### config.mk
export PLATFORM = ihp-sg13g2
export DESIGN_NAME = vip_bbox_detect_flat
export DESIGN_NICKNAME = d
export VERILOG_FILES = /design/src/rtl/vip_bbox_detect_pkg.sv /design/src/rtl/vip_bbox_detect_if.sv /design/src/rtl/vip_sync_edge.sv /design/src/rtl/vip_bbox_detect.sv /design/src/flat_wrapper.sv
export SDC_FILE = /design/constraint.sdc
export NUM_CORES = 1
export LEC_CHECK = 0
export BUFFER_PORTS_ARGS = -buffer_cell sg13g2_buf_2
export CAP_MARGIN = 30
export CORE_MARGIN = 17
export CORE_UTILIZATION = 50
export CTS_CLUSTER_SIZE = 5
export DETAILED_ROUTE_END_ITERATION = 7
export GPL_ROUTABILITY_DRIVEN = 1
export HOLD_SLACK_MARGIN = 0.06
export PLACE_DENSITY = 0.78
export SLEW_MARGIN = 20
export SYNTH_ARGS = -nofsm -noshare
export SYNTH_HDL_FRONTEND = slang
export SYNTH_SLANG_ARGS = --single-unit
### constraint.sdc
create_clock -name sys_clk -period 4.8 [get_ports sys_clk]
set_input_delay 1.44 -clock sys_clk [delete_from_list [all_inputs] [get_ports sys_clk]]
set_output_delay 1.44 -clock sys_clk [all_outputs]
set_load 0.01 [all_outputs]
### src/rtl/vip_bbox_detect_pkg.sv
// Shared types and constants for the VIP bounding-box stage.
// Holds default image geometry, coordinate/count widths, the frame timing
// constants shared with the erosion benches, and a saturating count helper.
package vip_bbox_detect_pkg;

  localparam int unsigned DEF_HDISP = 640;
  localparam int unsigned DEF_VDISP = 480;
  localparam int unsigned COORD_W   = 11;
  localparam int unsigned CNT_W     = 20;

  // Frame timing: 640 + 15 = 655 clocks per line, 480 + 2 = 482 lines per frame.
  localparam int unsigned H_SYNC  = 1;
  localparam int unsigned H_BACK  = 7;
  localparam int unsigned H_FRONT = 7;
  localparam int unsigned V_SYNC  = 1;
  localparam int unsigned V_FRONT = 1;
  localparam int unsigned H_TOTAL = DEF_HDISP + H_SYNC + H_BACK + H_FRONT;
  localparam int unsigned V_TOTAL = DEF_VDISP + V_SYNC + V_FRONT;

  typedef logic [COORD_W-1:0] coord_t;
  typedef logic [CNT_W-1:0]   cnt_t;

  typedef struct packed {
    coord_t xmin;
    coord_t xmax;
    coord_t ymin;
    coord_t ymax;
  } box_t;

  // Empty box: min at all-ones and max at zero, so the first hit sets both.
  localparam box_t BOX_EMPTY = '{xmin: '1, xmax: '0, ymin: '1, ymax: '0};

  function automatic cnt_t cnt_sat_inc(input cnt_t c);
    return (&c) ? c : c + 1'b1;
  endfunction

endpackage

### src/rtl/vip_bbox_detect_if.sv
// 1-bit video mask stream: vsync (frame valid), href (line valid),
// clken (pixel qualifier), img_bit (mask pixel, 1 = foreground).
// master drives the stream, slave consumes it.
interface vip_bbox_detect_if;
  logic vsync;
  logic href;
  logic clken;
  logic img_bit;

  modport master (output vsync, output href, output clken, output img_bit);
  modport slave  (input vsync, input href, input clken, input img_bit);
endinterface

### src/rtl/vip_sync_edge.sv
// Registers vsync/href once and derives edge pulses from them.
// Ports: clk, rst_n (async active-low); vsync, href in;
//        vsync_r, href_r (1-clk delayed copies); vsync_rise, vsync_fall, href_fall pulses.
// Edges are suppressed on the first clock after reset so that a reset released
// in the middle of a frame does not look like a frame start.
module vip_sync_edge (
  input  logic clk,
  input  logic rst_n,
  input  logic vsync,
  input  logic href,
  output logic vsync_r,
  output logic href_r,
  output logic vsync_rise,
  output logic vsync_fall,
  output logic href_fall
);

  logic primed;

  always_ff @(posedge clk or negedge rst_n) begin
    if (!rst_n) begin
      vsync_r <= 1'b0;
      href_r  <= 1'b0;
      primed  <= 1'b0;
    end else begin
      vsync_r <= vsync;
      href_r  <= href;
      primed  <= 1'b1;
    end
  end

  assign vsync_rise = primed & vsync & ~vsync_r;
  assign vsync_fall = primed & vsync_r & ~vsync;
  assign href_fall  = primed & href_r & ~href;

endmodule

### src/rtl/vip_bbox_detect.sv
// Per-frame bounding box and foreground count of a 1-bit motion mask.
// Ports: sys_clk, sys_rst_n (async active-low); per_frame (slave) mask stream in;
//        post_frame (master) stream out, 1 clk later, with the last latched box
//        border drawn in; box_valid 1-clk pulse when results update; box_found,
//        box_xmin/xmax/ymin/ymax, box_pix_cnt latched results held until the next frame end.
module vip_bbox_detect
  import vip_bbox_detect_pkg::*;
#(
  parameter int unsigned IMG_HDISP  = DEF_HDISP,
  parameter int unsigned IMG_VDISP  = DEF_VDISP,
  parameter int unsigned MIN_PIX    = 16,
  parameter bit          OVERLAY_EN = 1'b1
) (
  input  logic              sys_clk,
  input  logic              sys_rst_n,
  vip_bbox_detect_if.slave  per_frame,
  vip_bbox_detect_if.master post_frame,
  output logic              box_valid,
  output logic              box_found,
  output coord_t            box_xmin,
  output coord_t            box_xmax,
  output coord_t            box_ymin,
  output coord_t            box_ymax,
  output cnt_t              box_pix_cnt
);

  localparam coord_t XLAST   = coord_t'(IMG_HDISP - 1);
  localparam coord_t YLIM    = coord_t'(IMG_VDISP);
  localparam cnt_t   MIN_CNT = cnt_t'(MIN_PIX);

  logic vsync_r, href_r, vsync_rise, vsync_fall, href_fall;

  vip_sync_edge u_sync_edge (
    .clk        (sys_clk),
    .rst_n      (sys_rst_n),
    .vsync      (per_frame.vsync),
    .href       (per_frame.href),
    .vsync_r    (vsync_r),
    .href_r     (href_r),
    .vsync_rise (vsync_rise),
    .vsync_fall (vsync_fall),
    .href_fall  (href_fall)
  );

  logic   armed_q, line_full_q, line_full_d;
  coord_t x_cnt_q, x_cnt_d, y_cnt_q, y_cnt_d;
  cnt_t   cnt_q, cnt_d;
  box_t   acc_q, acc_d;
  logic   pix_ev, hit, latch, found_d;
  logic   clken_q, bit_q;
  logic   on_col, on_row, border;

  // line_full marks that column IMG_HDISP-1 was already consumed, so extra
  // pixels on an over-long line are dropped instead of piling onto the last column.
  assign pix_ev = per_frame.href & per_frame.clken & armed_q & ~line_full_q;
  assign hit    = pix_ev & per_frame.img_bit & (x_cnt_q <= XLAST) & (y_cnt_q < YLIM);

  always_comb begin
    x_cnt_d     = x_cnt_q;
    y_cnt_d     = y_cnt_q;
    line_full_d = line_full_q;
    cnt_d       = cnt_q;
    acc_d       = acc_q;
    if (vsync_rise) begin
      x_cnt_d     = '0;
      y_cnt_d     = '0;
      line_full_d = 1'b0;
      cnt_d       = '0;
      acc_d       = BOX_EMPTY;
    end else begin
      if (pix_ev) begin
        if (x_cnt_q == XLAST) line_full_d = 1'b1;
        else                  x_cnt_d     = x_cnt_q + 1'b1;
      end
      if (hit) begin
        cnt_d = cnt_sat_inc(cnt_q);
        if (x_cnt_q < acc_q.xmin) acc_d.xmin = x_cnt_q;
        if (x_cnt_q > acc_q.xmax) acc_d.xmax = x_cnt_q;
        if (y_cnt_q < acc_q.ymin) acc_d.ymin = y_cnt_q;
        if (y_cnt_q > acc_q.ymax) acc_d.ymax = y_cnt_q;
      end
      if (href_fall) begin
        x_cnt_d     = '0;
        line_full_d = 1'b0;
        if (y_cnt_q != YLIM) y_cnt_d = y_cnt_q + 1'b1;
      end
    end
  end

  // Latch from the next-state values so a pixel coinciding with frame end is included.
  assign latch   = vsync_fall & armed_q;
  assign found_d = (cnt_d >= MIN_CNT);

  assign on_col = ((x_cnt_q == box_xmin) || (x_cnt_q == box_xmax)) &&
                  (box_ymin <= y_cnt_q) && (y_cnt_q <= box_ymax);
  assign on_row = ((y_cnt_q == box_ymin) || (y_cnt_q == box_ymax)) &&
                  (box_xmin <= x_cnt_q) && (x_cnt_q <= box_xmax);
  assign border = OVERLAY_EN & box_found & per_frame.href & (on_col | on_row);

  always_ff @(posedge sys_clk or negedge sys_rst_n) begin
    if (!sys_rst_n) begin
      armed_q     <= 1'b0;
      x_cnt_q     <= '0;
      y_cnt_q     <= '0;
      line_full_q <= 1'b0;
      cnt_q       <= '0;
      acc_q       <= '0;
      clken_q     <= 1'b0;
      bit_q       <= 1'b0;
      box_valid   <= 1'b0;
      box_found   <= 1'b0;
      box_xmin    <= '0;
      box_xmax    <= '0;
      box_ymin    <= '0;
      box_ymax    <= '0;
      box_pix_cnt <= '0;
    end else begin
      armed_q     <= armed_q | vsync_rise;
      x_cnt_q     <= x_cnt_d;
      y_cnt_q     <= y_cnt_d;
      line_full_q <= line_full_d;
      cnt_q       <= cnt_d;
      acc_q       <= acc_d;
      clken_q     <= per_frame.clken;
      bit_q       <= per_frame.img_bit | border;
      box_valid   <= latch;
      if (latch) begin
        box_found   <= found_d;
        box_pix_cnt <= cnt_d;
        box_xmin    <= found_d ? acc_d.xmin : '0;
        box_xmax    <= found_d ? acc_d.xmax : '0;
        box_ymin    <= found_d ? acc_d.ymin : '0;
        box_ymax    <= found_d ? acc_d.ymax : '0;
      end
    end
  end

  assign post_frame.vsync   = vsync_r;
  assign post_frame.href    = href_r;
  assign post_frame.clken   = clken_q;
  assign post_frame.img_bit = bit_q;

endmodule

### src/flat_wrapper.sv
// flat-port wrapper written by rule: the top's interface ports become plain ports
module vip_bbox_detect_flat import vip_bbox_detect_pkg::*;
#(
  parameter int unsigned IMG_HDISP  = DEF_HDISP,
  parameter int unsigned IMG_VDISP  = DEF_VDISP,
  parameter int unsigned MIN_PIX    = 16,
  parameter bit          OVERLAY_EN = 1'b1
)
  (sys_clk, sys_rst_n, box_valid, box_found, box_xmin, box_xmax, box_ymin, box_ymax, box_pix_cnt, per_frame_vsync, per_frame_href, per_frame_clken, per_frame_img_bit, post_frame_vsync, post_frame_href, post_frame_clken, post_frame_img_bit);
  vip_bbox_detect_if per_frame_i ();
  vip_bbox_detect_if post_frame_i ();
  input  logic sys_clk;
  input  logic sys_rst_n;
  output logic box_valid;
  output logic box_found;
  output coord_t box_xmin;
  output coord_t box_xmax;
  output coord_t box_ymin;
  output coord_t box_ymax;
  output cnt_t box_pix_cnt;
  input wire logic [$bits(per_frame_i.vsync)-1:0] per_frame_vsync;
  input wire logic [$bits(per_frame_i.href)-1:0] per_frame_href;
  input wire logic [$bits(per_frame_i.clken)-1:0] per_frame_clken;
  input wire logic [$bits(per_frame_i.img_bit)-1:0] per_frame_img_bit;
  output wire logic [$bits(post_frame_i.vsync)-1:0] post_frame_vsync;
  output wire logic [$bits(post_frame_i.href)-1:0] post_frame_href;
  output wire logic [$bits(post_frame_i.clken)-1:0] post_frame_clken;
  output wire logic [$bits(post_frame_i.img_bit)-1:0] post_frame_img_bit;
  assign per_frame_i.vsync = per_frame_vsync;
  assign per_frame_i.href = per_frame_href;
  assign per_frame_i.clken = per_frame_clken;
  assign per_frame_i.img_bit = per_frame_img_bit;
  assign post_frame_vsync = post_frame_i.vsync;
  assign post_frame_href = post_frame_i.href;
  assign post_frame_clken = post_frame_i.clken;
  assign post_frame_img_bit = post_frame_i.img_bit;
  vip_bbox_detect #(.IMG_HDISP(IMG_HDISP), .IMG_VDISP(IMG_VDISP), .MIN_PIX(MIN_PIX), .OVERLAY_EN(OVERLAY_EN)) u_core (.sys_clk(sys_clk), .sys_rst_n(sys_rst_n), .per_frame(per_frame_i), .post_frame(post_frame_i), .box_valid(box_valid), .box_found(box_found), .box_xmin(box_xmin), .box_xmax(box_xmax), .box_ymin(box_ymin), .box_ymax(box_ymax), .box_pix_cnt(box_pix_cnt));
endmodule
## Word level (Yosys, flattened, before mapping)

Index checks and enable logic that the tools add are counted.

| operators by class | value |
|---|---|
| $add $sub $neg | 3 |
| multiply operators | 0 |
| divide/modulo/power cells | 0 |
| magnitude comparators | 11 |
| equal/unequal tests | 7 |
| shift operators | 0 |
| multiplexer cells | 24 |
| bitwise operators | 22 |
| reductions and logical operators | 14 |

Operators by type and width:

| operator | count |
|---|---|
| $mux 11 | 15 |
| $mux 44 | 2 |
| $mux 20 | 3 |
| $eq 11x11->1 | 4 |
| $le 11x11->1 | 4 |
| $add 11x1->11 const B | 2 |
| $gt 11x11->1 | 2 |
| $lt 11x11->1 | 2 |
| $add 20x1->20 const B | 1 |
| $ge 20x5->1 const B | 1 |
| $reduce_and 20->1 | 1 |
| $and 1x1->1 | 15 |
| $eq 11x10->1 const B | 1 |
| $le 11x10->1 const B | 1 |
| $lt 11x9->1 const B | 1 |
| $ne 11x9->1 const B | 1 |
| $reduce_and 2->1 | 3 |
| $reduce_bool 3->1 | 2 |
| $logic_and 1x1->1 | 4 |
| $mux 1 | 4 |
| $not 1->1 | 4 |
| $reduce_bool 2->1 | 2 |
| $ne 3x1->1 const B | 1 |
| $or 1x1->1 | 3 |
| $logic_or 1x1->1 | 2 |

| storage, ports and cells | value |
|---|---|
| flip-flop bits (word level) | 159 |
| bits in latches | 0 |
| bits in writable memories | 0 |
| bits in read-only memories | 0 |
| bits of input ports | 6 |
| output and inout port bits | 70 |
| word-level logic and storage cells | 102 |
| memories kept | 0 |

## Logic depth before layout (Yosys ltp)

Gate-level depths: netlist of run 1.

| depth | value |
|---|---|
| word-level depth | 10 |
| gate-level depth with buffers | 13 |

## Hierarchy

A second synthesis of run 1 with hierarchy kept.

| unflattened totals | value |
|---|---|
| cells, all modules | 1,045 |
| area total of the unflattened synthesis | 16,414.2 um2 |

By module, submodules not included:

| module | times used | cells an instance | area each (um2) | seq. area each (um2) |
|---|---|---|---|---|
| vip_bbox_detect | 1 | 1,035 | 16,191.1 | 7,642.3 |
| vip_sync_edge | 1 | 10 | 223.2 | 147.0 |

## Worst setup path after synthesis of run 1

Ideal clock, no wire load.

| path | value |
|---|---|
| kind | input to register |
| from | input port per_frame_clken |
| to | register u_core.box_xmin[0] |
| data arrival time | 2,795 ps |
| required time | 4,681 ps |
| setup slack | 1,886 ps |
| stages | 9 |
| path buffers | 2 |
| path through | nand4_1 > buf_8 > nor4_1 > mux2_1 > or4_1 > nor4_2 > a21oi_2 > buf_8 > a21o_1 |

| on the way | value |
|---|---|
| word-level cells in the longest chain between the ends | 10 |

Ends and longest elaborated chain:

| element | RTL line | RTL |
|---|---|---|
| from (decl) | flat_wrapper.sv:23 | `input wire logic [$bits(per_frame_i.clken)-1:0] per_frame_clken;` |
| $and 1x1->1 (*) (3 in a row) | vip_bbox_detect.sv:55 | `assign pix_ev = per_frame.href & per_frame.clken & armed_q & ~line_full_q;` |
| $and 1x1->1 (*) (3 in a row) | vip_bbox_detect.sv:56 | `assign hit = pix_ev & per_frame.img_bit & (x_cnt_q <= XLAST) & (y_cnt_q < YLIM);` |
| $mux 20 | vip_bbox_detect.sv:75 | `if (hit) begin` |
| $mux 20 | vip_bbox_detect.sv:64 | `if (vsync_rise) begin` |
| $ge 20x5->1 | vip_bbox_detect.sv:92 | `assign found_d = (cnt_d >= MIN_CNT);` |
| $mux 11 (*) | vip_bbox_detect.sv:130 | `box_xmin <= found_d ? acc_d.xmin : '0;` |
| to (signal assigned) | vip_bbox_detect.sv:130 |  |
| to (decl) | vip_bbox_detect.sv:20 | `output coord_t box_xmin,` |

Every way passes the cells marked *; elsewhere a longest branch is shown, timed or not.
A chain may end at the register's enable or synchronous reset.

## Worst setup path after layout of run 1

| path | value |
|---|---|
| from | input port per_frame_href |
| to | register u_core.box_xmin[9] |

| on the way | value |
|---|---|
| word-level cells in the longest chain between the ends | 10 |

Ends and longest elaborated chain:

| element | RTL line | RTL |
|---|---|---|
| from (decl) | flat_wrapper.sv:22 | `input wire logic [$bits(per_frame_i.href)-1:0] per_frame_href;` |
| $and 1x1->1 (*) (3 in a row) | vip_bbox_detect.sv:55 |  |
| $and 1x1->1 (*) (3 in a row) | vip_bbox_detect.sv:56 |  |
| $mux 20 | vip_bbox_detect.sv:75 |  |
| $mux 20 | vip_bbox_detect.sv:64 |  |
| $ge 20x5->1 | vip_bbox_detect.sv:92 |  |
| $mux 11 (*) | vip_bbox_detect.sv:130 |  |

Marked as above.

==> results of run 1 <==
==> path summary, 6_finish.rpt <==
kind	from	endpoint	slack [ns]	cells after the start
max	per_frame_href	u_core.box_xmin[9]$_DFFE_PN0P_	1.51	12
min	u_core.line_full_q$_DFFE_PN0P_	u_core.line_full_q$_DFFE_PN0P_	0.29	2
max reg2reg	u_core.y_cnt_q[6]$_DFFE_PN0P_	u_core.box_xmax[6]$_DFFE_PN0P_	2.14	12
min reg2reg	u_core.line_full_q$_DFFE_PN0P_	u_core.line_full_q$_DFFE_PN0P_	0.29	2
max in group asynchronous	sys_rst_n	u_core.box_pix_cnt[2]$_DFFE_PN0P_	2.43	5
min in group asynchronous	sys_rst_n	u_core.acc_q[12]$_DFF_PN0_	1.28	1
==> kinds of logic (layout without fill, tap and decap cells) <==
family / Yosys count / after routing
other cells: 1 / 1
xor+xnor: 51 / 51
buf+inv: 149 / 289
mux: 62 / 62
compound gates: 190 / 190
simple gates: 480 / 480
flops: 159 / 159
==> synthesized netlist by cell type (22+ instances only) <==
cell,instances,share of area [%]
sg13g2_a21o_1,36,2.6
sg13g2_a21oi_1,42,2.2
sg13g2_and2_1,38,2.0
sg13g2_buf_1,42,1.8
sg13g2_dfrbpq_1,159,45
sg13g2_inv_1,71,2.2
sg13g2_mux2_1,62,6.5
sg13g2_nand2_1,75,3.1
sg13g2_nand2b_1,54,2.8
sg13g2_nand3_1,69,3.6
sg13g2_nand4_1,35,2.2
sg13g2_nor2_1,69,2.9
sg13g2_nor2b_1,34,1.8
sg13g2_nor4_1,22,1.4
sg13g2_o21ai_1,69,3.6
sg13g2_xnor2_1,33,2.8
==> layer usage <==
| metal | track usage (%) | wire length [microns] | vias to the layer above |
|---|---|---|---|
| Metal1 | - | - | 4178 |
| Metal2 | 23.1 | 17800 | 3930 |
| Metal3 | 16.0 | 16300 | 268 |
| Metal4 | 0.0540 | 1550 | 5 |
| Metal5 | 0 | 58 | - |
==> critical path: cells and delay by family <==
family | cells | cell delay [ns]
AOI/OAI and AO/OA | 2 | 0.33
muxes | 1 | 0.21
buffers and inverters | 5 | 0.71
and+or+nand+nor | 4 | 0.85
==> power breakdown <==
part	internal (mW)	switching [mW]
clock	0.988	0.447
sequential	2.04	0.132
combinational	0.389	0.434
total	3.41	1.01
==> flip-flops by register name, indices dropped and copies added (netlist names) <==
signal,cells
u_core.post_frame.img_bit,1
u_core.post_frame.clken,1
u_core.box_xmax,11
u_core.u_sync_edge.primed,1
u_core.y_cnt_q,11
u_core.x_cnt_q,11
u_core.box_xmin,11
u_core.box_ymax,11
u_core.cnt_q,20
u_core.armed_q,1
u_core.box_pix_cnt,20
u_core.line_full_q,1
u_core.u_sync_edge.href_r,1
u_core.acc_q,44
u_core.box_ymin,11
u_core.box_valid,1
u_core.u_sync_edge.vsync_r,1
u_core.box_found,1
==> per-stage QoR <==
step | setup WS, ns | hold slack (ns) | instance area [sq um] | utilization (%)
after detailed placement | 1.18 | 0.282 | 17900 | 52.9
after global placement | 1.24 | 0.273 | 17900 | 52.9
after CTS | 1.57 | 0.289 | 19400 | 57.4
after floorplan | 1.89 | 0.262 | 17400 | -
after global routing | 1.40 | 0.317 | 19400 | 57.4
final | 1.51 | 0.289 | 19400 | 57.4
==> cells in the final DEF (no fill, tap or decap), types with 18 or more instances in the layout <==
cell type / netlist / layout
sg13g2_buf_8: 15 / 33
sg13g2_nand2b_1: 54 / 54
sg13g2_xnor2_1: 33 / 33
sg13g2_a221oi_1: 20 / 20
sg13g2_a21oi_1: 42 / 42
sg13g2_buf_1: 42 / 92
sg13g2_nand4_1: 35 / 35
sg13g2_a22oi_1: 21 / 21
sg13g2_nand3_1: 69 / 69
sg13g2_nor2_1: 69 / 69
sg13g2_xor2_1: 18 / 18
sg13g2_mux2_1: 62 / 62
sg13g2_a21o_1: 36 / 36
sg13g2_buf_2: 14 / 75
sg13g2_and2_1: 38 / 38
sg13g2_nand2_1: 75 / 75
sg13g2_or2_1: 21 / 21
sg13g2_dfrbpq_1: 159 / 159
sg13g2_nor4_1: 22 / 22
sg13g2_nor2b_1: 34 / 34
sg13g2_inv_1: 71 / 72
sg13g2_o21ai_1: 69 / 69
==> area by class of cell <==
cell class,instances,share of cell area (%)
sequential,159,40.2
tie,1,0.0374
clock buffer,49,7.76
timing repair buffer,167,6.96
inverter,72,2.03
multi-input combinational,783,43.0
clock inverter,1,0.0281
==> flow_results.org, run 1 <==
** STA
- Max Freq :: 304 MHz
- Unrepaired setup endpoints after global routing :: false
- Setup violations remaining at the end of the flow were counted as 0.
- Pins over their fanout limit :: 1
- TNS Setup :: 0 ns
- Worst setup skew after layout :: 0.00857 ns
- The max-slew violation total from the final report was 0.
- Measured against its own limit, the worst slew margin works out to 74.2%.
- Final number of hold-violating endpoints :: 0
- Min Tclk post-route :: 3.29 ns
- At the pin with the least slew margin, the transition time is 0.648 ns.
- In the finished design, the share of the clock period the worst path needs comes to 68.6%.

** Global routing
- Wire length of the first global-routing pass :: 55300 microns
- Maximum number of pins on one net before global-route repair :: 17
- The total overflow left after global routing is 0.
- The initial antenna violation count is 0.
- The via count of the first global-routing pass came to 8290.
- In the global route stage, overall resource usage came out at 9.62%.

** Power and ir drop
- Post-route total power :: 4.43 mW
- For this design the static power due to leakage is 1020 nW.
- VDD sags by at most 3830 uV.
- For this design the ratio of total power to cell area is 228 nW/um^2.

** Synthesis
- For this run, the number of Yosys warnings is 1.
- Flip-flop and latch count after synthesis :: 159
- The synthesized netlist devotes 11.6% of its cell area to compound gates.
- After Yosys synthesis, XOR and XNOR cells account for 4.26% of the synthesized area.
- Among all flip-flop cells after synthesis, the most frequent one is sg13g2_dfrbpq_1.
- Simple-Gate Fraction of Synth Area :: 25.6%
- After synthesis, the largest family of logic cells by area is simple AND/OR/NAND/NOR gates.
- Fraction of the yosys area taken by sequential cells :: 44.8%
- The netlist uses 40 different library cells.
- Summing every instance area after synthesis gives 17400 sq um.
- Nets in the synthesized netlist :: 1098
- After synthesis, the mean cell area works out to 15.9 sq um.
- Multiplexer area fraction after synthesis :: 6.47%
- Instance count of the mapped netlist :: 1092

** Drt
- DR pass1 iterations :: 5
- Average wire length per cell after detail routing :: 29.0 microns
- Routed Antenna Nets :: 0
- In the routed design, unresolved DRC markers number 0.
- Average vias per placed instance :: 6.80
- Overall via count from detail_route :: 8381
- For this block, the initial DRC count from the detailed router was 451.
- Total length of routed wires :: 35800 microns

** Critical path
- The worst setup path is captured at a flop.
- In this run the worst path has a maximum fanout of 8.
- For the worst setup path, the data arrival time is 3.54 ns.
- The critical path in this run is classified as in2reg.
- On the worst path, the slowest cell contributes a delay of 0.22 ns.
- The worst setup path is launched from a primary input.
- Required arrival time at the worst endpoint :: 5.05 ns
- Among all stages on the critical path, the largest delay is contributed by sg13g2_or4_1.
- Walking the worst path, the cells encountered are buf_2 -> nand4_1 -> buf_1 -> nor4_1 -> mux2_1 -> or4_1 -> nor4_2 -> a21oi_2 -> buf_1 -> buf_1 -> a22oi_1 -> inv_1.
- Counting stages on the worst path, the most repeated cell is sg13g2_buf_1.

** Clocking
- The H-tree was split into 5 levels.
- CTS Sinks :: 159
- After clock tree synthesis, the clock-pin slew on the worst setup and hold paths is 0.03 ns.
- TritonCTS built the clock tree.
- The later pin in the worst-skew pair is clocked with a latency of 0.37 ns.
- After clock tree synthesis, the setup repair step added 0 buffers.
- Count of hold-fix buffers inserted at cts :: 0
- Cell chosen for the clock root :: sg13g2_buf_8
- Maximum root-to-sink buffer count :: 3
- Counting the buffers created by CTS gives 49.
- Gates resized, CTS repair :: 0

** Placement
- Placer congestion estimate :: 0.514
- Once detailed placement completed, the half-perimeter wirelength came to 27200 microns.
- During placement, the flow inserted port buffers numbering 75.
- Counting tap cells, the placed design contains a total of 1182 instances.

** Cells and area
- The net count of the finished layout is 1239.
- Storage cell area :: 7790 sq um
- In the final layout, the share of cells above drive strength 1 is 11.9%.
- Counting the fill cells in the layout gives 1788.
- Final cell count without fillers :: 1232
- The repair_antennas step left the layout with diodes totalling 0.
- Layout overhead on the synthesized area :: 11.4%
- The multi-input combinational cells in the finished layout cover a total of 8330 sq um.

** Die
- The die is 221 microns wide.
- The floorplan step defined a core boundary enclosing 33800 sq um.
- Height of the die :: 221 microns
- The initialized floorplan defines 48 standard-cell rows.
- For this floorplan the total number of well-tap instances is 0.
- Starting density of the core :: 51.5%
- For this design the top-level I/O count stands at 76.
- The floorplan step defined a die boundary enclosing 48600 sq um.

** Flow run
- Number of violations of the max-capacitance limit :: 0

** Run status
- The checks that failed: max-fanout violations.
- The flow ran to the end, but the final reports show violations.

** Min path
- Hold Crit Class :: reg2reg
(Power assumes the default switching activity.)
==> run 2: changes to the inputs <==
==> constraint.sdc (replaced) <==
create_clock -name sys_clk -period 3.26 [get_ports sys_clk]
set_input_delay 0.978 -clock sys_clk [delete_from_list [all_inputs] [get_ports sys_clk]]
set_output_delay 0.978 -clock sys_clk [all_outputs]
set_load 0.01 [all_outputs]
==> run 2 against run 1 <==
Effect of this change:
- the flow still finishes with violations (max-fanout violations)
- utilization grew 0.11 points
- final cell count grew 0.41%
- first-iteration DRC count shrank 1.6%
- sequential power grew 47%
- critical path depth shrank 1
- register-to-register slack lost 1.4 ns
- cell area grew 0.20%
- power grew 47%
- die area is the same
- combinational power grew 48%
- clock power grew 47%
==> flow_results.org, run 2 (same netlist as run 1, synthesis figures left out) <==
** Cells and area
- The number of nets in the final layout is 1244 (was 1239).
- The number of flip-flops under the largest register name is 44 (unchanged).
- Final cell utilization of the core :: 57.5% (was 57.4%)
- Layout overhead on the synthesized area :: 11.6% (was 11.4%)
- The antenna diode instance count came to 0 (unchanged).
- Most common library cell in the layout ignoring fill and taps :: sg13g2_dfrbpq_1 (unchanged)
- The filler-free cell count of the finished design is 1237 (was 1232).
- Register bank with the most flops :: u_core.acc_q (unchanged)
- The fraction of final layout cells sized beyond drive strength 1 was 12.0% (was 11.9%).
- Top library cells by usage in the layout, fill and taps aside :: sg13g2_dfrbpq_1 (159), sg13g2_buf_1 (96), sg13g2_buf_2 (76) (was sg13g2_dfrbpq_1 (159), sg13g2_buf_1 (92), sg13g2_nand2_1 (75), sg13g2_buf_2 (75), sg13g2_inv_1 (72))
- Fillers :: 1785 (was 1788)
- Largest registers: u_core.acc_q: 44 flops, u_core.box_pix_cnt: 20 flops, u_core.cnt_q: 20 flops (unchanged).

** Critical path
- Cells along the critical path: buf_2 -> nand4_1 -> buf_1 -> nor4_1 -> a221oi_1 -> or3_1 -> nor4_2 -> a21oi_2 -> buf_2 -> buf_1 -> a21o_1 (was buf_2 -> nand4_1 -> buf_1 -> nor4_1 -> mux2_1 -> or4_1 -> nor4_2 -> a21oi_2 -> buf_1 -> buf_1 -> a22oi_1 -> inv_1).
- Critical path capture point type :: flop (unchanged)
- Kind of critical path :: in2reg (unchanged)
- Largest stage delay, worst path :: 0.21 ns (was 0.22 ns)
- The cell type of the slowest stage on the worst timing path is sg13g2_buf_1 (was sg13g2_or4_1).
- Number of buffer and inverter stages on the critical path :: 4 (was 5)
- Worst EP arrival :: 2.82 ns (was 3.54 ns)
- Maximum net fanout on the critical path :: 8 (unchanged)
- The data required time at the worst endpoint came to 3.51 ns (was 5.05 ns).
- The sort of element at the start of the critical path was a primary input (unchanged).
- Top cell family by delay on the critical path :: simple AND/OR/NAND/NOR gates (unchanged)

** Global routing
- The total track usage was 9.99% (was 9.62%).
- Wire length of the first global-routing pass :: 57000 microns (was 55300 microns)
- The via count of the first global-routing pass came to 8420 (was 8290).
- Gr ovfl total :: 0 (unchanged)
- The initial antenna violation count was 0 (unchanged).
- Maximum number of pins on one net before global-route repair :: 17 (unchanged)

** Drt
- Routed Antenna Nets :: 0 (unchanged)
- Metal3 WL post-DR :: 16100 microns (was 16300 microns)
- Count of routing violations after the opening detailed-route iteration :: 444 (was 451)
- Total length of routed wires :: 36400 microns (was 35800 microns)
- The detailed-route vias per instance was 6.82 (was 6.80).
- The total via count in the routed design came to 8441 (was 8381).
- The detailed-router iteration count before antenna repair came to 5 (unchanged).
- Average wire length per cell after detail routing :: 29.5 microns (was 29.0 microns)
- The wire length on Metal4 is 1830 microns (was 1550 microns).
- Routed length on Metal2 :: 18500 microns (was 17800 microns)
- The highest routed metal layer was Metal5 (unchanged).
- The residual DRC count came to 0 (unchanged).

** Die
- The number of well taps was 0 (unchanged).
- Number of top-level pins :: 76 (unchanged)
- The floorplan die width is 221 microns (unchanged).
- The die height is 221 microns (unchanged).
- The initial standard-cell utilization of the core came to 51.5% (unchanged).
- Std cell rows :: 48 (unchanged)
- Die ar. :: 48600 sq um (unchanged)
- Core area :: 33800 sq um (unchanged)

** Run status
- Violations in the final reports :: max-fanout violations (unchanged)
- Outcome: finished, violations left (unchanged).

** Clocking
- Worst-path clk slew :: 0.03 ns (about the same)
- Gates resized, CTS repair :: 0 (unchanged)
- Deepest level of the CTS H-tree :: 5 (unchanged)
- The maximum number of buffers from clock root to sink was 3 (unchanged).
- The number of buffers added to fix hold violations after cts came to 0 (unchanged).
- Post-CTS setup-driven buffer insertion count :: 0 (unchanged)
- The TritonCTS buffer count came to 49 (unchanged).
- The number of sinks driven by the clock tree came to 159 (unchanged).
- Cell chosen for the clock root :: sg13g2_buf_8 (unchanged)
- The clock tree from TritonCTS is built (unchanged).
- Clock network latency to the later pin of the worst-skew pair :: 0.37 ns (about the same)

** STA
- The max-slew violation total from the final report is 0 (unchanged).
- The worst clock skew came to 0.0111 ns (was 0.00857 ns).
- Derived from the worst setup path, the maximum achievable clock frequency is 390 MHz.
- TNS Setup :: 0 ns (unchanged)
- Final number of hold-violating endpoints :: 0 (unchanged)
- The smallest clock period supported by the final layout is computed as 2.57 ns.
- Pins over their fanout limit :: 1 (unchanged)
- Unrepaired setup endpoints after global routing: false (unchanged).
- The pin slew with the least headroom to its limit was 0.627 ns (was 0.648 ns).
- Fin crit share :: 78.7%
- Minimum setup slack in the final design :: 0.694 ns (was 1.51 ns)
- The count of endpoints failing setup in the final report came to 0 (unchanged).
- The worst max-slew margin expressed relative to the limit was 75.0% (was 74.2%).

** Placement
- The count of buffers inserted at the top-level ports is 75 (unchanged).
- Cell Count Post-Placement :: 1187 (was 1182)
- Pre-CTS WS :: 0.333 ns (was 1.18 ns)
- The final estimated routing congestion in global placement came to 0.521 (was 0.514).
- The placed wire-length estimate is 28100 microns (was 27200 microns).

** Power and ir drop
- Power per cell area :: 336 nW/um^2 (was 228 nW/um^2)
- The maximum resistive drop on vdd came to 6730 uV (was 3830 uV).
- Post-route total power :: 6.53 mW (was 4.43 mW)
- P_leak :: 1020 nW (about the same)

** Flow run
- The total of max-cap violations is 0 (unchanged).

** Min path
- The class of the tightest hold or removal check is reg2reg (unchanged).
[run 2: where the power goes]
part	switching, mW	total [mW]	internal [mW]
sequential	0.198	3.20	3.00
clock	0.660	2.12	1.45
combinational	0.641	1.22	0.574
total	1.50	6.53	5.03
[run 2: final timing paths]
path	startpoint	slack (ns)	to	depth (start not counted)
max in group asynchronous	sys_rst_n	1.64	u_core.cnt_q[4]$_DFF_PN0_	4
setup / recovery	per_frame_clken	0.69	u_core.box_xmin[5]$_DFFE_PN0P_	11
min in group asynchronous	sys_rst_n	0.87	u_core.acc_q[13]$_DFF_PN0_	1
hold / removal	u_core.line_full_q$_DFFE_PN0P_	0.29	u_core.line_full_q$_DFFE_PN0P_	2
hold reg to reg	u_core.line_full_q$_DFFE_PN0P_	0.29	u_core.line_full_q$_DFFE_PN0P_	2
setup reg to reg	u_core.cnt_q[6]$_DFF_PN0_	0.70	u_core.box_xmax[5]$_DFFE_PN0P_	12
[run 2: worst min-delay path, cell delays in order (launching register included)]
cell	delay [ns]
sg13g2_dfrbpq_1	0.18
sg13g2_a21oi_1	0.05
sg13g2_nor2_1	0.03
[run 2: metrics by stage]
stage	area, sq um	hold WS [ns]
2_1_floorplan	17400	0.262
3_3_place_gp	17900	0.273
3_5_place_dp	17900	0.280
4_1_cts	19400	0.287
5_1_grt	19400	0.305
6_report	19400	0.288
[run 2: routing by layer]
metal,global-route usage (%),vias to the layer above
Metal5,0,-
Metal4,0.153,4
Metal3,16.0,322
Metal2,24.7,3910
Metal1,-,4205
[run 2: area by class of cell]
class	instances	area (sq um)	share of cell area, %
Clock inverter	1	5.44	0.0280
Timing Repair Buffer	172	1390	7.14
Clock buffer	49	1500	7.75
Sequential cell	159	7790	40.1
Multi-Input combinational cell	783	8330	42.9
Inverter	72	394	2.03
Tie cell	1	7.26	0.0374
==> run 3: changes to the inputs <==
--- a/config.mk
+++ b/config.mk
@@ -13,7 +13,7 @@
 export DETAILED_ROUTE_END_ITERATION = 7
 export GPL_ROUTABILITY_DRIVEN = 1
 export HOLD_SLACK_MARGIN = 0.06
-export PLACE_DENSITY = 0.78
+export PLACE_DENSITY = 0.8
 export SLEW_MARGIN = 20
 export SYNTH_ARGS = -nofsm -noshare
 export SYNTH_HDL_FRONTEND = slang
==> constraint.sdc (replaced) <==
create_clock -name sys_clk -period 2.1 [get_ports sys_clk]
set_input_delay 0.63 -clock sys_clk [delete_from_list [all_inputs] [get_ports sys_clk]]
set_output_delay 0.63 -clock sys_clk [all_outputs]
set_load 0.01 [all_outputs]
==> run 3 against run 2 <==
Effect of this change:
- the flow still finishes with violations (max-fanout violations)
- routed wire length grew 2.3%
- non-clock buffer count is 77 higher
- worst hold slack improved by 0.0040 ns
- register-to-register slack worse by 0.66 ns
- critical path depth up 1
- worst setup slack worse by 0.66 ns
- via count increased by 3.4%
- clock power rose by 55%
- power rose by 56%
- highest routed layer unchanged
==> flow_results.org, run 3 (same netlist as run 1, synthesis figures left out) <==
** Cells and area
- Nets :: 1321 (was 1244)
- The antenna diode instance count is 0 (unchanged).
- The number of flip-flops under the largest register name came to 44 (unchanged).
- Proportion of layout cells with a drive suffix above 1 :: 14.4% (was 12.0%)
- Most common library cell in the layout ignoring fill and taps :: sg13g2_dfrbpq_1 (unchanged)
- Largest registers :: u_core.acc_q: 44 flops, u_core.box_pix_cnt: 20 flops, u_core.cnt_q: 20 flops (unchanged)
- The register bank with the most flops is u_core.acc_q (unchanged).
- Top library cells by usage in the layout, fill and taps aside: sg13g2_dfrbpq_1 (155), sg13g2_buf_1 (138), sg13g2_buf_2 (97) (was sg13g2_dfrbpq_1 (159), sg13g2_buf_1 (96), sg13g2_buf_2 (76)).
- Final cell count without fillers :: 1314 (was 1237)
- Layout overhead on the synthesized area :: 16.1% (was 11.6%)

** Clocking
- The TritonCTS buffer count came to 49 (unchanged).
- The source-to-sink clock delay at the later pin of the worst-skew pair was 0.37 ns (about the same).
- Deepest level of the CTS H-tree :: 5 (unchanged)
- The clock root buffer was sg13g2_buf_8 (unchanged).
- Worst-path clk slew :: 0.03 ns (about the same)
- The number of sinks driven by the clock tree came to 159 (unchanged).
- Maximum root-to-sink buffer count :: 3 (unchanged)
- Clock tree from TritonCTS :: built (unchanged)
- Count of hold-fix buffers inserted at cts :: 0 (unchanged)

** Drt
- The total via count in the routed design came to 8732 (was 8441).
- Count of routing violations after the opening detailed-route iteration :: 492 (was 444)
- Average vias per placed instance :: 6.65 (was 6.82)
- The total wirelength of the detailed-routed design is 37300 microns (was 36400 microns).
- The residual DRC count is 0 (unchanged).
- The average wire length per cell after detail routing was 28.4 microns (was 29.5 microns).
- Routed Antenna Nets :: 0 (unchanged)
- The detailed-router iteration count before antenna repair was 4 (was 5).

** Global routing
- Wire length of the first global-routing pass :: 57800 microns (was 57000 microns)
- Maximum number of pins on one net before global-route repair :: 17 (unchanged)
- Gr ovfl total :: 0 (unchanged)
- The via count of the first global-routing pass is 8668 (was 8420).
- Number of antenna violations at the first check in global routing :: 0 (unchanged)
- All-layer global routing usage :: 10.1% (was 9.99%)

** Run status
- Violations in the final reports :: max-fanout violations (unchanged)
- Outcome: finished, violations left (unchanged).

** Critical path
- The cell type of the slowest stage on the worst timing path is sg13g2_or4_1 (was sg13g2_buf_1).
- The category of the critical setup timing path was reg2reg (was in2reg).
- The sort of element at the start of the critical path is a flop (was primary input).
- The number of buffers and inverters on the critical path was 3 (was 4).
- The startpoint of the lowest-slack register-to-register path is u_core.cnt_q[5]$_DFF_PN0_ (was u_core.cnt_q[6]$_DFF_PN0_).
- The register-to-register setup slack came to 0.04 ns (was 0.70 ns).
- The worst reg2reg path depth was 12 (unchanged).
- Critical path capture point type :: flop (unchanged)
- The maximum single-stage delay on the critical path was 0.23 ns (was 0.21 ns).
- The end point of the critical path was u_core.box_xmin[3]$_DFFE_PN0P_ (was u_core.box_xmin[5]$_DFFE_PN0P_).
- Top cell family by delay on the critical path :: simple AND/OR/NAND/NOR gates (unchanged)
- Worst reg2reg path endpoint :: u_core.box_xmin[3]$_DFFE_PN0P_ (was u_core.box_xmax[5]$_DFFE_PN0P_)
- Cells along the critical path :: nand4_1 -> buf_2 -> or3_1 -> nor4_2 -> mux2_1 -> or4_1 -> nor4_2 -> a21oi_2 -> buf_1 -> buf_8 -> o21ai_1 -> o21ai_1 (was buf_2 -> nand4_1 -> buf_1 -> nor4_1 -> a221oi_1 -> or3_1 -> nor4_2 -> a21oi_2 -> buf_2 -> buf_1 -> a21o_1)
- Worst EP arrival :: 2.31 ns (was 2.82 ns)
- Required arrival time at the worst endpoint :: 2.34 ns (was 3.51 ns)
- The beginning of the critical path is u_core.cnt_q[5]$_DFF_PN0_ (was per_frame_clken).
- Number of stages on the worst setup path :: 12 (was 11)
- Maximum net fanout on the critical path :: 8 (unchanged)

** STA
- The max-fanout violation count came to 1 (unchanged).
- Fin crit share :: 98.2%
- The setup slack of the critical path after layout is 0.0387 ns (was 0.694 ns).
- Unrepaired setup endpoints after global routing: true (was false).
- The hold violation total from the final report is 0 (unchanged).
- The worst clock skew is 0.00652 ns (was 0.0111 ns).
- Normalized max-slew margin :: 86.1% (was 75.0%)
- The max-slew violation total from the final report was 0 (unchanged).
- The count of endpoints failing setup in the final report was 0 (unchanged).
- The pin slew with the least headroom to its limit is 0.349 ns (was 0.627 ns).
- TNS Setup :: 0 ns (unchanged)
- Min Tclk post-route :: 2.06 ns
- The hold slack came to 0.292 ns (was 0.288 ns).
- Based on the critical path, the design can be clocked at up to 485 MHz.

** Die
- The number of well taps was 0 (unchanged).
- The number of I/O pins is 76 (unchanged).
- The core footprint was 33800 sq um (unchanged).
- Die width :: 221 microns (unchanged)
- The number of rows in the core area was 48 (unchanged).
- Starting density of the core :: 51.5% (unchanged)
- Height of the die :: 221 microns (unchanged)
- Die ar. :: 48600 sq um (unchanged)

** Power and ir drop
- The power density over cell area came to 505 nW/um^2 (was 336 nW/um^2).
- The maximum resistive drop on vdd came to 9140 uV (was 6730 uV).
- The leakage power of the design is 979 nW (was 1020 nW).

** Placement
- The placed wire-length estimate was 28600 microns (was 28100 microns).
- Cell Count Post-Placement :: 1254 (was 1187)
- The final estimated routing congestion in global placement was 0.522 (was 0.521).
- The worst slack at placement came to -0.173 ns (was 0.333 ns).
- The count of buffers inserted at the top-level ports came to 75 (unchanged).

** Min path
- The class of the tightest hold or removal check was reg2reg (unchanged).

** Flow run
- Number of violations of the max-capacitance limit :: 0 (unchanged)
## run 3: cell types whose count changed in the layout (fill, tap and decap cells not counted)
| cell | delta |
|---|---|
| sg13g2_buf_4 | +8 |
| sg13g2_nor4_2 | +1 |
| sg13g2_buf_1 | +42 |
| sg13g2_dfrbpq_2 | +4 |
| sg13g2_nor4_1 | -1 |
| sg13g2_buf_8 | +6 |
| sg13g2_buf_2 | +21 |
| sg13g2_nand2_2 | +1 |
| sg13g2_dfrbpq_1 | -4 |
| sg13g2_nand2_1 | -1 |
## run 3: power breakdown
| group | switching (mW) | internal (mW) |
|---|---|---|
| registers | 0.309 | 4.66 |
| clock network | 1.02 | 2.26 |
| logic | 1.01 | 0.942 |
## run 3: area by class of cell
cell class | instances | area [sq um]
tie cells | 1 | 7.26
clock inverters | 1 | 5.44
flip-flops and latches | 159 | 7800
repair buffers | 249 | 2140
fillers | 1754 | 13600
multi-input cells | 783 | 8350
inverters | 72 | 394
clock buffers | 49 | 1500
## run 3: worst min-delay path by stage
stage / start / endpoint / depth (start not counted)
after global placement: u_core.line_full_q$_DFFE_PN0P_ / u_core.line_full_q$_DFFE_PN0P_ / 2
after detailed placement: u_core.line_full_q$_DFFE_PN0P_ / u_core.line_full_q$_DFFE_PN0P_ / 2
after floorplan: u_core.line_full_q$_DFFE_PN0P_ / u_core.line_full_q$_DFFE_PN0P_ / 2
after CTS: u_core.line_full_q$_DFFE_PN0P_ / u_core.line_full_q$_DFFE_PN0P_ / 2
final: u_core.armed_q$_DFF_PN0_ / u_core.armed_q$_DFF_PN0_ / 1
after global routing: u_core.armed_q$_DFF_PN0_ / u_core.armed_q$_DFF_PN0_ / 1
## run 3: timing repair
item	CTS	global route
pin swaps	1	10
gates resized for setup	0	7
endpoints found under the setup margin	1	45
setup buffers	0	10
## run 3: worst reg2reg max path, stage by stage, from the launching register on
cell and delay [ns]:
sg13g2_dfrbpq_2 0.20, sg13g2_nand4_1 0.19, sg13g2_buf_2 0.14, sg13g2_or3_1 0.20, sg13g2_nor4_2 0.15, sg13g2_mux2_1 0.20
sg13g2_or4_1 0.23, sg13g2_nor4_2 0.16, sg13g2_a21oi_2 0.14, sg13g2_buf_1 0.11, sg13g2_buf_8 0.09, sg13g2_o21ai_1 0.06
sg13g2_o21ai_1 0.08
## run 3: per-stage QoR
step / power (mW) / area, sq um / util [%]
5_1_grt: 10.6 / 20200 / 59.8
3_5_place_dp: 6.91 / 18600 / 55.0
6_report: 10.2 / 20200 / 59.8
3_3_place_gp: 6.85 / 18600 / 55.0
2_1_floorplan: 6.26 / 17400 / -
4_1_cts: 10.2 / 20100 / 59.5
## run 3: layer usage
metal   wire length (microns)  global-route usage [%]
Metal2                  18600                    24.1
Metal3                  16900                    16.7
Metal5                      2                       0
Metal4                   1800                   0.171
